[src/rtl/add_reservation_station.sv]
// Reservation station for the ADD/SUB unit: holds renamed ADD-class instructions,
// snoops both CDBs for pending operands and dispatches the oldest ready entry.
module add_reservation_station #(
  parameter int         ENTRIES  = 3,
  parameter logic [2:0] TAG_BASE = 3'd1,
  parameter int         DW       = 8
) (
  input  logic          clk,
  input  logic          rst_n,
  input  logic          issue_valid,
  input  logic [7:0]    issue_op,
  input  logic [DW-1:0] issue_op1,
  input  logic [2:0]    issue_op1_tag,
  input  logic          issue_op1_vbit,
  input  logic [DW-1:0] issue_op2,
  input  logic [2:0]    issue_op2_tag,
  input  logic          issue_op2_vbit,
  output logic [2:0]    alloc_tag,
  output logic          rs_full,
  input  logic [2:0]    cdb_add_tag,
  input  logic [DW-1:0] cdb_add_data,
  input  logic [2:0]    cdb_mul_tag,
  input  logic [DW-1:0] cdb_mul_data,
  input  logic          exu_ready,
  output logic          disp_valid,
  output logic [7:0]    disp_op,
  output logic [DW-1:0] disp_a,
  output logic [DW-1:0] disp_b,
  output logic [2:0]    disp_tag
);

  localparam int IW = (ENTRIES > 1) ? $clog2(ENTRIES) : 1;

  logic [ENTRIES-1:0] busy;
  logic [ENTRIES-1:0] vb1;
  logic [ENTRIES-1:0] vb2;
  logic [ENTRIES-1:0] ready;
  logic [ENTRIES-1:0] vb1_n;
  logic [ENTRIES-1:0] vb2_n;
  logic [7:0]         op_q  [ENTRIES];
  logic [DW-1:0]      v1_q  [ENTRIES];
  logic [DW-1:0]      v2_q  [ENTRIES];
  logic [DW-1:0]      v1_n  [ENTRIES];
  logic [DW-1:0]      v2_n  [ENTRIES];
  logic [2:0]         t1_q  [ENTRIES];
  logic [2:0]         t2_q  [ENTRIES];
  logic [2:0]         age_q [ENTRIES];

  logic [IW-1:0]      alloc_idx;
  logic [IW-1:0]      sel_idx;
  logic               any_ready;
  logic               do_issue;
  logic               do_disp;
  logic [7:0]         sel_op;
  logic [DW-1:0]      sel_a;
  logic [DW-1:0]      sel_b;
  logic [2:0]         sel_age;
  logic               iss_vb1;
  logic               iss_vb2;
  logic [DW-1:0]      iss_v1;
  logic [DW-1:0]      iss_v2;

  // Returns {vbit, value}; the ADD bus takes priority if both buses carry the tag.
  function automatic logic [DW:0] snoop(
    input logic          vbit,
    input logic [DW-1:0] val,
    input logic [2:0]    tag,
    input logic [2:0]    a_tag,
    input logic [DW-1:0] a_data,
    input logic [2:0]    m_tag,
    input logic [DW-1:0] m_data
  );
    if (vbit) return {1'b1, val};
    if (a_tag != 3'd0 && tag == a_tag) return {1'b1, a_data};
    if (m_tag != 3'd0 && tag == m_tag) return {1'b1, m_data};
    return {1'b0, val};
  endfunction

  always_comb begin
    for (int i = 0; i < ENTRIES; i++) begin
      {vb1_n[i], v1_n[i]} = snoop(vb1[i], v1_q[i], t1_q[i],
                                  cdb_add_tag, cdb_add_data, cdb_mul_tag, cdb_mul_data);
      {vb2_n[i], v2_n[i]} = snoop(vb2[i], v2_q[i], t2_q[i],
                                  cdb_add_tag, cdb_add_data, cdb_mul_tag, cdb_mul_data);
    end
    {iss_vb1, iss_v1} = snoop(issue_op1_vbit, issue_op1, issue_op1_tag,
                              cdb_add_tag, cdb_add_data, cdb_mul_tag, cdb_mul_data);
    {iss_vb2, iss_v2} = snoop(issue_op2_vbit, issue_op2, issue_op2_tag,
                              cdb_add_tag, cdb_add_data, cdb_mul_tag, cdb_mul_data);
  end

  always_comb begin
    alloc_idx = '0;
    for (int i = ENTRIES - 1; i >= 0; i--) begin
      if (!busy[i]) alloc_idx = IW'(i);
    end
    rs_full   = &busy;
    alloc_tag = rs_full ? 3'd0 : TAG_BASE + 3'(alloc_idx);
  end

  // Oldest ready entry: ages of live entries are distinct, largest wins.
  always_comb begin
    ready     = busy & vb1 & vb2;
    any_ready = 1'b0;
    sel_idx   = '0;
    sel_op    = '0;
    sel_a     = '0;
    sel_b     = '0;
    sel_age   = '0;
    for (int i = 0; i < ENTRIES; i++) begin
      if (ready[i] && (!any_ready || age_q[i] > sel_age)) begin
        any_ready = 1'b1;
        sel_idx   = IW'(i);
        sel_op    = op_q[i];
        sel_a     = v1_q[i];
        sel_b     = v2_q[i];
        sel_age   = age_q[i];
      end
    end
    do_disp  = exu_ready & any_ready;
    do_issue = issue_valid & ~rs_full;
  end

  // Control state. Ages older than a freed entry close the gap so they stay
  // within 0..ENTRIES-1 while keeping their relative order.
  always_ff @(posedge clk or negedge rst_n) begin
    if (!rst_n) begin
      busy       <= '0;
      vb1        <= '0;
      vb2        <= '0;
      for (int i = 0; i < ENTRIES; i++) age_q[i] <= '0;
      disp_valid <= 1'b0;
      disp_op    <= '0;
      disp_a     <= '0;
      disp_b     <= '0;
      disp_tag   <= '0;
    end else begin
      for (int i = 0; i < ENTRIES; i++) begin
        if (do_issue && i == int'(alloc_idx)) begin
          busy[i]  <= 1'b1;
          vb1[i]   <= iss_vb1;
          vb2[i]   <= iss_vb2;
          age_q[i] <= '0;
        end else if (do_disp && i == int'(sel_idx)) begin
          busy[i]  <= 1'b0;
          vb1[i]   <= 1'b0;
          vb2[i]   <= 1'b0;
          age_q[i] <= '0;
        end else if (busy[i]) begin
          vb1[i]   <= vb1_n[i];
          vb2[i]   <= vb2_n[i];
          age_q[i] <= age_q[i] + 3'(do_issue) - 3'(do_disp && (age_q[i] > sel_age));
        end
      end
      disp_valid <= do_disp;
      if (do_disp) begin
        disp_op  <= sel_op;
        disp_a   <= sel_a;
        disp_b   <= sel_b;
        disp_tag <= TAG_BASE + 3'(sel_idx);
      end
    end
  end

  // Entry payload; qualified by busy/vbit so it needs no reset.
  always_ff @(posedge clk) begin
    for (int i = 0; i < ENTRIES; i++) begin
      if (do_issue && i == int'(alloc_idx)) begin
        op_q[i] <= issue_op;
        v1_q[i] <= iss_v1;
        v2_q[i] <= iss_v2;
        t1_q[i] <= issue_op1_tag;
        t2_q[i] <= issue_op2_tag;
      end else if (busy[i]) begin
        v1_q[i] <= v1_n[i];
        v2_q[i] <= v2_n[i];
      end
    end
  end

endmodule
[config.mk]
export PLATFORM = ihp-sg13g2
export DESIGN_NAME = add_reservation_station
export DESIGN_NICKNAME = d
export VERILOG_FILES = /design/src/rtl/add_reservation_station.sv
export SDC_FILE = /design/constraint.sdc
export NUM_CORES = 1
export LEC_CHECK = 0
export CORE_ASPECT_RATIO = 0.6
export CORE_MARGIN = 25
export CORE_UTILIZATION = 60
export DETAILED_ROUTE_END_ITERATION = 16
export DONT_BUFFER_PORTS = 1
export GPL_TIMING_DRIVEN = 0
export PLACE_DENSITY = 0.76
export SKIP_CTS_REPAIR_TIMING = 1
export SYNTH_ARGS = -nofsm -noshare
export SYNTH_HDL_FRONTEND = slang
export SYNTH_SLANG_ARGS = --single-unit
[constraint.sdc]
create_clock -name clk -period 3.8 [get_ports clk]
set_clock_uncertainty 0.2 [all_clocks]
set_input_delay 0.19 -clock clk [delete_from_list [all_inputs] [get_ports clk]]
set_output_delay 0.19 -clock clk [all_outputs]
set_load 0.005 [all_outputs]
==> run metrics, run 1 <==
status complete, but fails checks; failing checks fanout limit; Vias 8015; TritonCTS clock tree done; initial antenna violation count 0; crit start category register; first-pass GRT wire length 59300 µm; die height 175 µm; Area Overhead vs Synth 20.8%; TAP cells 0; register area share after synthesis 42.1%; post-place setup slack 0.859 ns; Vias/cell 6.55; power share of the sequential group 41.8%; Die X 259 µm; largest area contributor in the netlist dfrbpq_1; vias in the first global route 8083; htree depth 5; layout net count 1277; Distinct cells, synth 43; I/O pin total 90; Peak Freq 337 MHz; final hold slack 0.0471 ns; Final Setup Violations 0; initial core utilization 62.3%; fin. max-slew vios 0; CP Max Fanout 8; diode count 0; clock-pin slew on the worst setup and hold paths 0.03 ns; xor and xnor area share after synthesis 3.23%; mux cell area share after synthesis 13.4%; kind of end point of the critical path register; Clk pwr share 24.4%; share of layout cells above drive strength 1 9.48%; PwrDens 391 nW/µm²; largest net degree at the start of global routing 46; leakage power 545 nW; HPWL after DPL 30800 µm; critical path class reg -> reg; std cell rows 32; max cap viols 0; internal power 0.00515 W; total gr overflow 0; IR drop worst, VDD 13.1 mV; Synth top area share 42.1%; max-fanout violation count 2; Routed WL 41000 µm; DRT Pass-1 Iters 5; clock buffer depth 3; most common cell after layout, fill and taps aside dfrbpq_1; Arr. time, crit path 3.00 ns; synthesized area 15700 µm²; die area 45400 µm²; DRT iter0 DRCs 595; main combinational cell family by area after synthesis simple AND/OR/NAND/NOR gates; WL per Instance 33.5 µm; Sw Pwr 0.00227 W; post-synthesis area per instance 16.0 µm²; Clock Latency Late Sink 0.36 ns; worst hold path type in -> reg; DRC 0; post-synthesis simple-gate area fraction 19.0%; Post-Syn Instances 980; Hold Vio Cnt, Final 0; GP Congestion 0.507; switching share of power 30.6%; Post-DRT Antenna Nets 0; Ys Warns 4; most frequent cells in the layout dfrbpq_1, buf_1, nand2_1, mux2_1, o21ai_1; clock root buffer buf_8; dominant synthesized flop cell dfrbpq_1; TNS Setup 0 ns; FF+latch count, synth 135; largest cells by area after synthesis dfrbpq_1, mux2_1, o21ai_1; Critical Path RT 3.84 ns; Final min period 2.96 ns; combinational share of power 33.8%; PnR worst setup slack 0.837 ns; Final Cycle Share 78.0%; core area 25200 µm²; Slew HR 83.1%; RSZ-0062 raised after global routing false; # port buffers 0; Clock Sinks 135; slew of the pin with the lowest slew margin 0.423 ns; Compound-Gate Fraction of Synth Area 14.5%; CTS Buf Count 49; total track usage 11.6%
## power groups by stage
stage / Combinational (W) / Clock (W) / Sequential [W]
2_1_floorplan: 0.00174 / 0 / 0.00301
3_3_place_gp: 0.00219 / 0 / 0.00309
3_5_place_dp: 0.00238 / 0 / 0.00311
4_1_cts: 0.00240 / 0.00179 / 0.00310
5_1_grt: 0.00271 / 0.00187 / 0.00315
6_report: 0.00251 / 0.00181 / 0.00310
## layer usage
layer	part of all wire [%]	up-vias	track usage (%)	routed length, µm
Metal1	-	3939	-	-
Metal2	43	3701	23.5	17500
Metal3	52	356	22.1	21200
Metal4	5.2	19	0.561	2140
Metal5	0.49	-	0.0998	199
## path summary, 6_finish.rpt
| kind | cells past startpoint | start | to | slack (ns) |
|---|---|---|---|---|
| max | 16 | vb2[0] | disp_b[2] | 0.84 |
| min | 4 | cdb_mul_data[0] | v2_q[1][0] | 0.05 |
| max reg2reg | 16 | vb2[0] | disp_b[2] | 0.84 |
| min reg2reg | 2 | disp_op[3] | disp_op[3] | 0.10 |
| max in group asynchronous | 2 | rst_n | disp_a[2] | 3.05 |
| min in group asynchronous | 2 | rst_n | age_q[5] | 0.30 |
## critical path: stages (launching register included)
cell and delay, ns:
dfrbpq_1 0.21, and3_2 0.18, buf_8 0.08, buf_1 0.21, a22oi_1 0.17, buf_4 0.12, buf_1 0.14, a221oi_1 0.16
or2_1 0.13, or3_1 0.09, buf_2 0.11, buf_2 0.12, buf_1 0.22, buf_2 0.17, buf_1 0.25, o21ai_1 0.17
o21ai_1 0.10
## registers in the layout, summed over array words and instances, names as in the netlist
signal	flops
op_q	24
v1_q	24
v2_q	24
age_q	9
t1_q	9
t2_q	9
disp_a	8
disp_b	8
disp_op	8
busy	3
vb1	3
vb2	3
disp_tag	2
disp_valid	1
## logic make-up (layout without fill, tap and decap cells)
group	after synthesis	in the layout
compound gates	228	228
xor+xnor	35	35
other cells	2	92
flops	135	135
mux	116	116
buf+inv	120	274
simple gates	344	344
## stage by stage
| step | total power [W] | instances | cell area [µm²] | util (%) |
|---|---|---|---|---|
| floorplan | 0.00475 | 1070 | 16400 | - |
| global placement | 0.00528 | 1070 | 16400 | 64.9 |
| detailed placement | 0.00549 | 1132 | 16800 | 66.7 |
| CTS | 0.00729 | 1188 | 18400 | 72.8 |
| global route | 0.00774 | 1224 | 19000 | 75.3 |
| finish | 0.00742 | 1224 | 19000 | 75.3 |
## area by class of cell
class,count,area [µm²]
tie,92,668
fill,1070,6230
inverter,14,90.7
sequential,135,6610
clock inverter,7,38.1
multi-input combinational,723,7880
buffer,106,1110
clock buffer,49,1500
timing repair buffer,98,1070
## cells in the mapped netlist (5+ instances only)
library cell	n
nor2b_1	22
buf_8	8
a21o_1	13
a221oi_1	8
and3_1	9
buf_1	63
buf_4	13
nand2b_1	8
a22oi_1	57
nor3_1	24
xnor2_1	31
nor2_1	31
buf_2	20
nand3_1	71
and2_1	10
o21ai_1	107
nand4_1	7
inv_2	5
mux2_1	116
a21oi_1	40
dfrbpq_1	135
or2_1	14
inv_1	8
nand2_1	124
Power figures use the tool's default switching activity.
==> run 2: changes to the inputs <==
==> constraint.sdc (replaced) <==
create_clock -name clk -period 2.9 [get_ports clk]
set_clock_uncertainty 0.2 [all_clocks]
set_input_delay 0.145 -clock clk [delete_from_list [all_inputs] [get_ports clk]]
set_output_delay 0.145 -clock clk [all_outputs]
set_load 0.005 [all_outputs]
==> run metrics, run 2 (synthesis results as in run 1) <==
DRT iter0 DRCs 616 (+3.5%); Reg2Reg Launch Point age_q[6]; Clock Latency Late Sink 0.36 ns (about the same); CP top delay family buffers and inverters; PwrDens 511 nW/µm² (+31%); Arr. time, crit path 2.77 ns (-0.23 ns); Peak Freq 367 MHz (+8.7%); worst hold path type in -> reg; CP Max Fanout 8 (unchanged); Vias/cell 6.55 (about the same); TritonCTS clock tree done; status complete, but fails checks; Post-DRT Antenna Nets 0 (unchanged); HPWL after DPL 30800 µm (unchanged); worst-path cell chain buf_16 > buf_1 > inv_2 > a21oi_2 > or4_1 > buf_4 > nand2b_2 > buf_4 > buf_2 > a221oi_1 > nand3_1 > buf_2 > a221oi_1 > or4_1 > buf_8 > xnor2_1 > a21o_1 > a21o_1; Area Overhead vs Synth 21.3%; WP depth 18 (+2); max-fanout violation count 2 (unchanged); total track usage 11.6% (unchanged); Crit. Startpoint age_q[6]; I/O pin total 90 (unchanged); largest net degree at the start of global routing 46 (unchanged); clock-pin slew on the worst setup and hold paths 0.03 ns (about the same); DRC 0 (unchanged); r2r endpoint age_q[3]; crit start category register; first-pass GRT wire length 59300 µm (unchanged); IR drop worst, VDD 17.0 mV (+30%); slowest CP cell dfrbpq_1; Vias 8047 (+0.40%); vias in the first global route 8083 (unchanged); Critical Path RT 2.95 ns (-0.89 ns); fin. max-slew vios 0 (unchanged); initial antenna violation count 0 (unchanged); clock buffer depth 3 (unchanged); WL per Instance 33.5 µm (-0.13%); Hold Vio Cnt, Final 0 (unchanged); slew of the pin with the lowest slew margin 0.431 ns (+0.00830 ns); hold path startpoint cdb_mul_data[0]; FF-to-FF setup slack 0.17 ns (-0.66 ns); Routed WL 41100 µm (+0.27%); GP Congestion 0.507 (unchanged); Clock Sinks 135 (unchanged); crit-path max cell delay 0.21 ns (-0.04 ns); WP buf/inv 8 (-1); Slew HR 82.8% (-0.33 points); # port buffers 0 (unchanged); DRT Pass-1 Iters 4 (-1); CTS Buf Count 49 (unchanged); TNS Setup 0 ns (unchanged); RSZ-0062 raised after global routing false; most common cell after layout, fill and taps aside dfrbpq_1; leakage power 544 nW (-0.19%); Final min period 2.73 ns (-0.237 ns); kind of end point of the critical path register; diode count 0 (unchanged); share of layout cells above drive strength 1 9.93% (+0.45 points); failing checks fanout limit; std cell rows 32 (unchanged); core area 25200 µm² (unchanged); Reg2Reg Depth 18 (+2); Final Cycle Share 94.0% (+16 points); Worst setup endpoint age_q[3]; critical path class reg -> reg; layout net count 1282 (+0.39%); initial core utilization 62.3% (unchanged); Die X 259 µm (unchanged); TAP cells 0 (unchanged); clock root buffer buf_8; biggest regs op_q: 24 flops, v1_q: 24 flops, v2_q: 24 flops; die area 45400 µm² (unchanged); total gr overflow 0 (unchanged); htree depth 5 (unchanged); die height 175 µm (unchanged); max cap viols 0 (unchanged); Final Setup Violations 0 (unchanged); total power 0.00974 W (+31%); most frequent cells in the layout dfrbpq_1, nand2_1, buf_1, mux2_1, o21ai_1
-- run 2: how the worst min path moves through the flow --
| stage | to | slack [ns] | depth (start not counted) |
|---|---|---|---|
| after floorplan | age_q[0] | 0.04 | 0 |
| final | v2_q[1][0] | 0.002 | 4 |
| after detailed placement | age_q[5] | 0.07 | 0 |
| after global placement | age_q[5] | 0.07 | 0 |
| after global routing | v2_q[1][2] | 0.005 | 4 |
| after CTS | op_q[0][6] | -0.33 | 1 |
-- run 2: final cells by class --
cell class,instances,area (µm²)
Timing Repair Buffer,103,1150
Clock buffer,49,1500
Sequential cell,135,6610
Tie cell,92,668
Multi-Input combinational cell,723,7880
Fill cell,1049,6150
Buffer,106,1110
Inverter,14,90.7
Clock inverter,7,38.1
-- run 2: per-layer routing --
metal   share of wire, %  up-vias  routed length [µm]  global-route usage (%)
Metal5              0.66        -                 271                  0.0998
Metal4               4.6       24                1880                   0.561
Metal3                52      323               21200                    22.1
Metal2                43     3752               17700                    23.5
Metal1                 -     3948                   -                       -
-- run 2: report_power, final --
part | internal, W | switching (W) | total, W
Clock | 0.00164 | 0.000728 | 0.00237
Sequential | 0.00370 | 0.000370 | 0.00407
Combinational | 0.00143 | 0.00188 | 0.00331
-- run 2: worst reg2reg max path: cells and delay by family, from the launching register on --
family / cells / stage delay (ns)
buffers and inverters: 8 / 0.94
xor gates and xnor gates: 1 / 0.09
AOI/OAI and AO/OA: 5 / 0.71
DFF: 1 / 0.21
and+or+nand+nor: 4 / 0.46
-- run 2: stage by stage --
step | cells | hold WS [ns] | instance area [µm²] | worst slack [ns] | util [%]
floorplan | 1070 | 0.0420 | 16400 | 0.791 | -
global placement | 1070 | 0.0722 | 16400 | 0.553 | 64.9
detailed placement | 1132 | 0.0740 | 16800 | 0.00433 | 66.7
CTS | 1188 | -0.330 | 18400 | 0.0298 | 72.8
global route | 1229 | 0.00467 | 19100 | 0.0472 | 75.6
finish | 1229 | 0.00210 | 19100 | 0.174 | 75.6
==> run 3: changes to the inputs <==
--- a/config.mk
+++ b/config.mk
@@ -11,7 +11,7 @@
 export DETAILED_ROUTE_END_ITERATION = 16
 export DONT_BUFFER_PORTS = 1
 export GPL_TIMING_DRIVEN = 0
-export PLACE_DENSITY = 0.76
+export PLACE_DENSITY = 0.81
 export SKIP_CTS_REPAIR_TIMING = 1
 export SYNTH_ARGS = -nofsm -noshare
 export SYNTH_HDL_FRONTEND = slang
==> run metrics, run 3 (synthesis results as in run 1) <==
total track usage 11.8% (+0.21 points); clock-pin slew on the worst setup and hold paths 0.03 ns (about the same); die area 45400 µm² (unchanged); Vias/cell 6.60 (+0.79%); biggest regs op_q: 24 flops, v1_q: 24 flops, v2_q: 24 flops; initial antenna violation count 0 (unchanged); Peak Freq 365 MHz (-0.54%); Final Cycle Share 94.5% (+0.51 points); PwrDens 514 nW/µm² (+0.51%); worst hold path type in -> reg; switching share of power 30.7% (+0.18 points); DRT iter0 DRCs 634 (+2.9%); TritonCTS clock tree done; Vias 8091 (+0.55%); worst-path cell chain buf_8 > buf_1 > nand3_1 > buf_4 > nor4_2 > a221oi_1 > and3_1 > buf_8 > a21oi_1 > or3_1 > buf_2 > buf_2 > buf_1 > buf_2 > buf_2 > o21ai_1 > o21ai_1; initial core utilization 62.3% (unchanged); share of layout cells above drive strength 1 9.95% (+0.024 points); leakage power 542 nW (-0.33%); Hold Vio Cnt, Final 3 (+3); max-fanout violation count 2 (unchanged); power share of the sequential group 41.8% (about the same); Slew HR 82.0% (-0.81 points); Arr. time, crit path 2.78 ns (about the same); RSZ-0062 raised after global routing false; status complete, but fails checks; clock buffer depth 3 (unchanged); fin. max-slew vios 0 (unchanged); die height 175 µm (unchanged); Final Setup Violations 0 (unchanged); largest net degree at the start of global routing 46 (unchanged); crit-path max cell delay 0.19 ns (-0.02 ns); crit start category register; GP Congestion 0.502 (-0.97%); # port buffers 0 (unchanged); Reg2Reg Depth 17 (-1); final std cells w/o fill 1226 (-0.24%); Clock Latency Late Sink 0.36 ns (about the same); Sw Pwr 0.00300 W (+0.86%); filler instances 1061 (+1.1%); first-pass GRT wire length 60600 µm (+2.1%); Clock Sinks 135 (unchanged); diode count 0 (unchanged); layout net count 1279 (-0.23%); post-layout util 75.4% (-0.17 points); DRT Pass-1 Iters 5 (+1); core area 25200 µm² (unchanged); max cap viols 0 (unchanged); Area Overhead vs Synth 21.0%; htree depth 5 (unchanged); WL per Instance 33.5 µm (about the same); CP top delay family buffers and inverters; std cell rows 32 (unchanged); Routed WL 41000 µm (-0.21%); slowest CP cell dfrbpq_1; Placed Cells 1132 (unchanged); WL Metal3 20600 µm (-2.9%); vias in the first global route 8083 (unchanged); TAP cells 0 (unchanged); clock root buffer buf_8; total gr overflow 0 (unchanged); r2r endpoint disp_b[2]; most frequent cells in the layout dfrbpq_1, nand2_1, buf_1, mux2_1, o21ai_1; FF-to-FF setup slack 0.16 ns (about the same); critical path class reg -> reg; most frequent CP cell buf_2; WP buf/inv 9 (+1); IR drop worst, VDD 6.91 mV (-59%); Top Layer Used Metal5; internal power 0.00677 W (about the same); combinational share of power 33.9% (about the same); Critical Path RT 2.94 ns (about the same); kind of end point of the critical path register; final hold slack -0.0199 ns (-0.0220 ns); Final min period 2.74 ns (+0.0148 ns); Metal4 Wirelength 1820 µm (-3.2%); Post-DRT Antenna Nets 0 (unchanged); I/O pin total 90 (unchanged); failing checks hold timing, fanout limit; slew of the pin with the lowest slew margin 0.452 ns (+0.0204 ns); TNS Setup 0 ns (unchanged); Die X 259 µm (unchanged); CTS Buf Count 49 (unchanged); Metal2 WL 18100 µm (+1.8%); Worst setup endpoint disp_b[2]; HPWL after DPL 30700 µm (-0.18%); most common cell after layout, fill and taps aside dfrbpq_1; WP depth 17 (-1); DRC 0 (unchanged); Crit. Startpoint busy[0]; Reg2Reg Launch Point busy[0]; CP Max Fanout 8 (unchanged); Clk pwr share 24.4% (about the same)
==> run 3: changes by cell type in the layout (fill, tap and decap cells not counted) <==
cell,change
buf_4,+1
dlygate4sd3_1,-3
buf_2,-1
==> run 3: per-layer routing <==
layer,track usage (%),up-vias
Metal1,-,3941
Metal2,24.9,3809
Metal3,21.6,319
Metal4,0.257,22
Metal5,0.507,-
==> run 3: worst min-delay path by stage <==
| stage | start | endpoint | slack (ns) | cells past startpoint |
|---|---|---|---|---|
| after global placement | rst_n | age_q[5] | 0.07 | 0 |
| after CTS | issue_op[3] | op_q[0][11] | -0.33 | 1 |
| after global routing | cdb_add_data[7] | v2_q[2][7] | 0.009 | 4 |
| after detailed placement | rst_n | age_q[5] | 0.07 | 0 |
| final | issue_op1_vbit | v1_q[1][1] | -0.02 | 5 |
| after floorplan | rst_n | age_q[0] | 0.04 | 0 |
==> run 3: cell type report <==
| type | count | area [µm²] | area share, % |
|---|---|---|---|
| Timing Repair Buffer | 100 | 1110 | 5.82 |
| Buffer | 106 | 1110 | 5.82 |
| Tie cell | 92 | 668 | 3.51 |
| Clock buffer | 49 | 1500 | 7.91 |
| Inverter | 14 | 90.7 | 0.477 |
| Multi-Input combinational cell | 723 | 7880 | 41.5 |
| Clock inverter | 7 | 38.1 | 0.200 |
| Sequential cell | 135 | 6610 | 34.8 |
==> run 3: tightest hold or removal path: stages <==
cell	delay [ns]
nor2b_1	0.02
buf_2	0.11
nor2b_1	0.07
a21oi_1	0.06
o21ai_1	0.08
==> run 3: power by group through the flow <==
stage | logic, W | registers, W | clock network (W)
after floorplan | 0.00228 | 0.00395 | 0
after global placement | 0.00285 | 0.00406 | 0
after detailed placement | 0.00311 | 0.00408 | 0
after CTS | 0.00314 | 0.00407 | 0.00237
after global routing | 0.00357 | 0.00414 | 0.00247
final | 0.00331 | 0.00408 | 0.00238
==> run 3: through the flow <==
step	power (W)	setup WS (ns)	hold slack (ns)	cell area (µm²)
floorplan	0.00622	0.791	0.0420	16400
global placement	0.00691	0.594	0.0708	16400
detailed placement	0.00719	0.0183	0.0731	16800
CTS	0.00959	0.0638	-0.328	18400
global route	0.0102	0.0426	0.00934	19000
finish	0.00977	0.159	-0.0199	19000
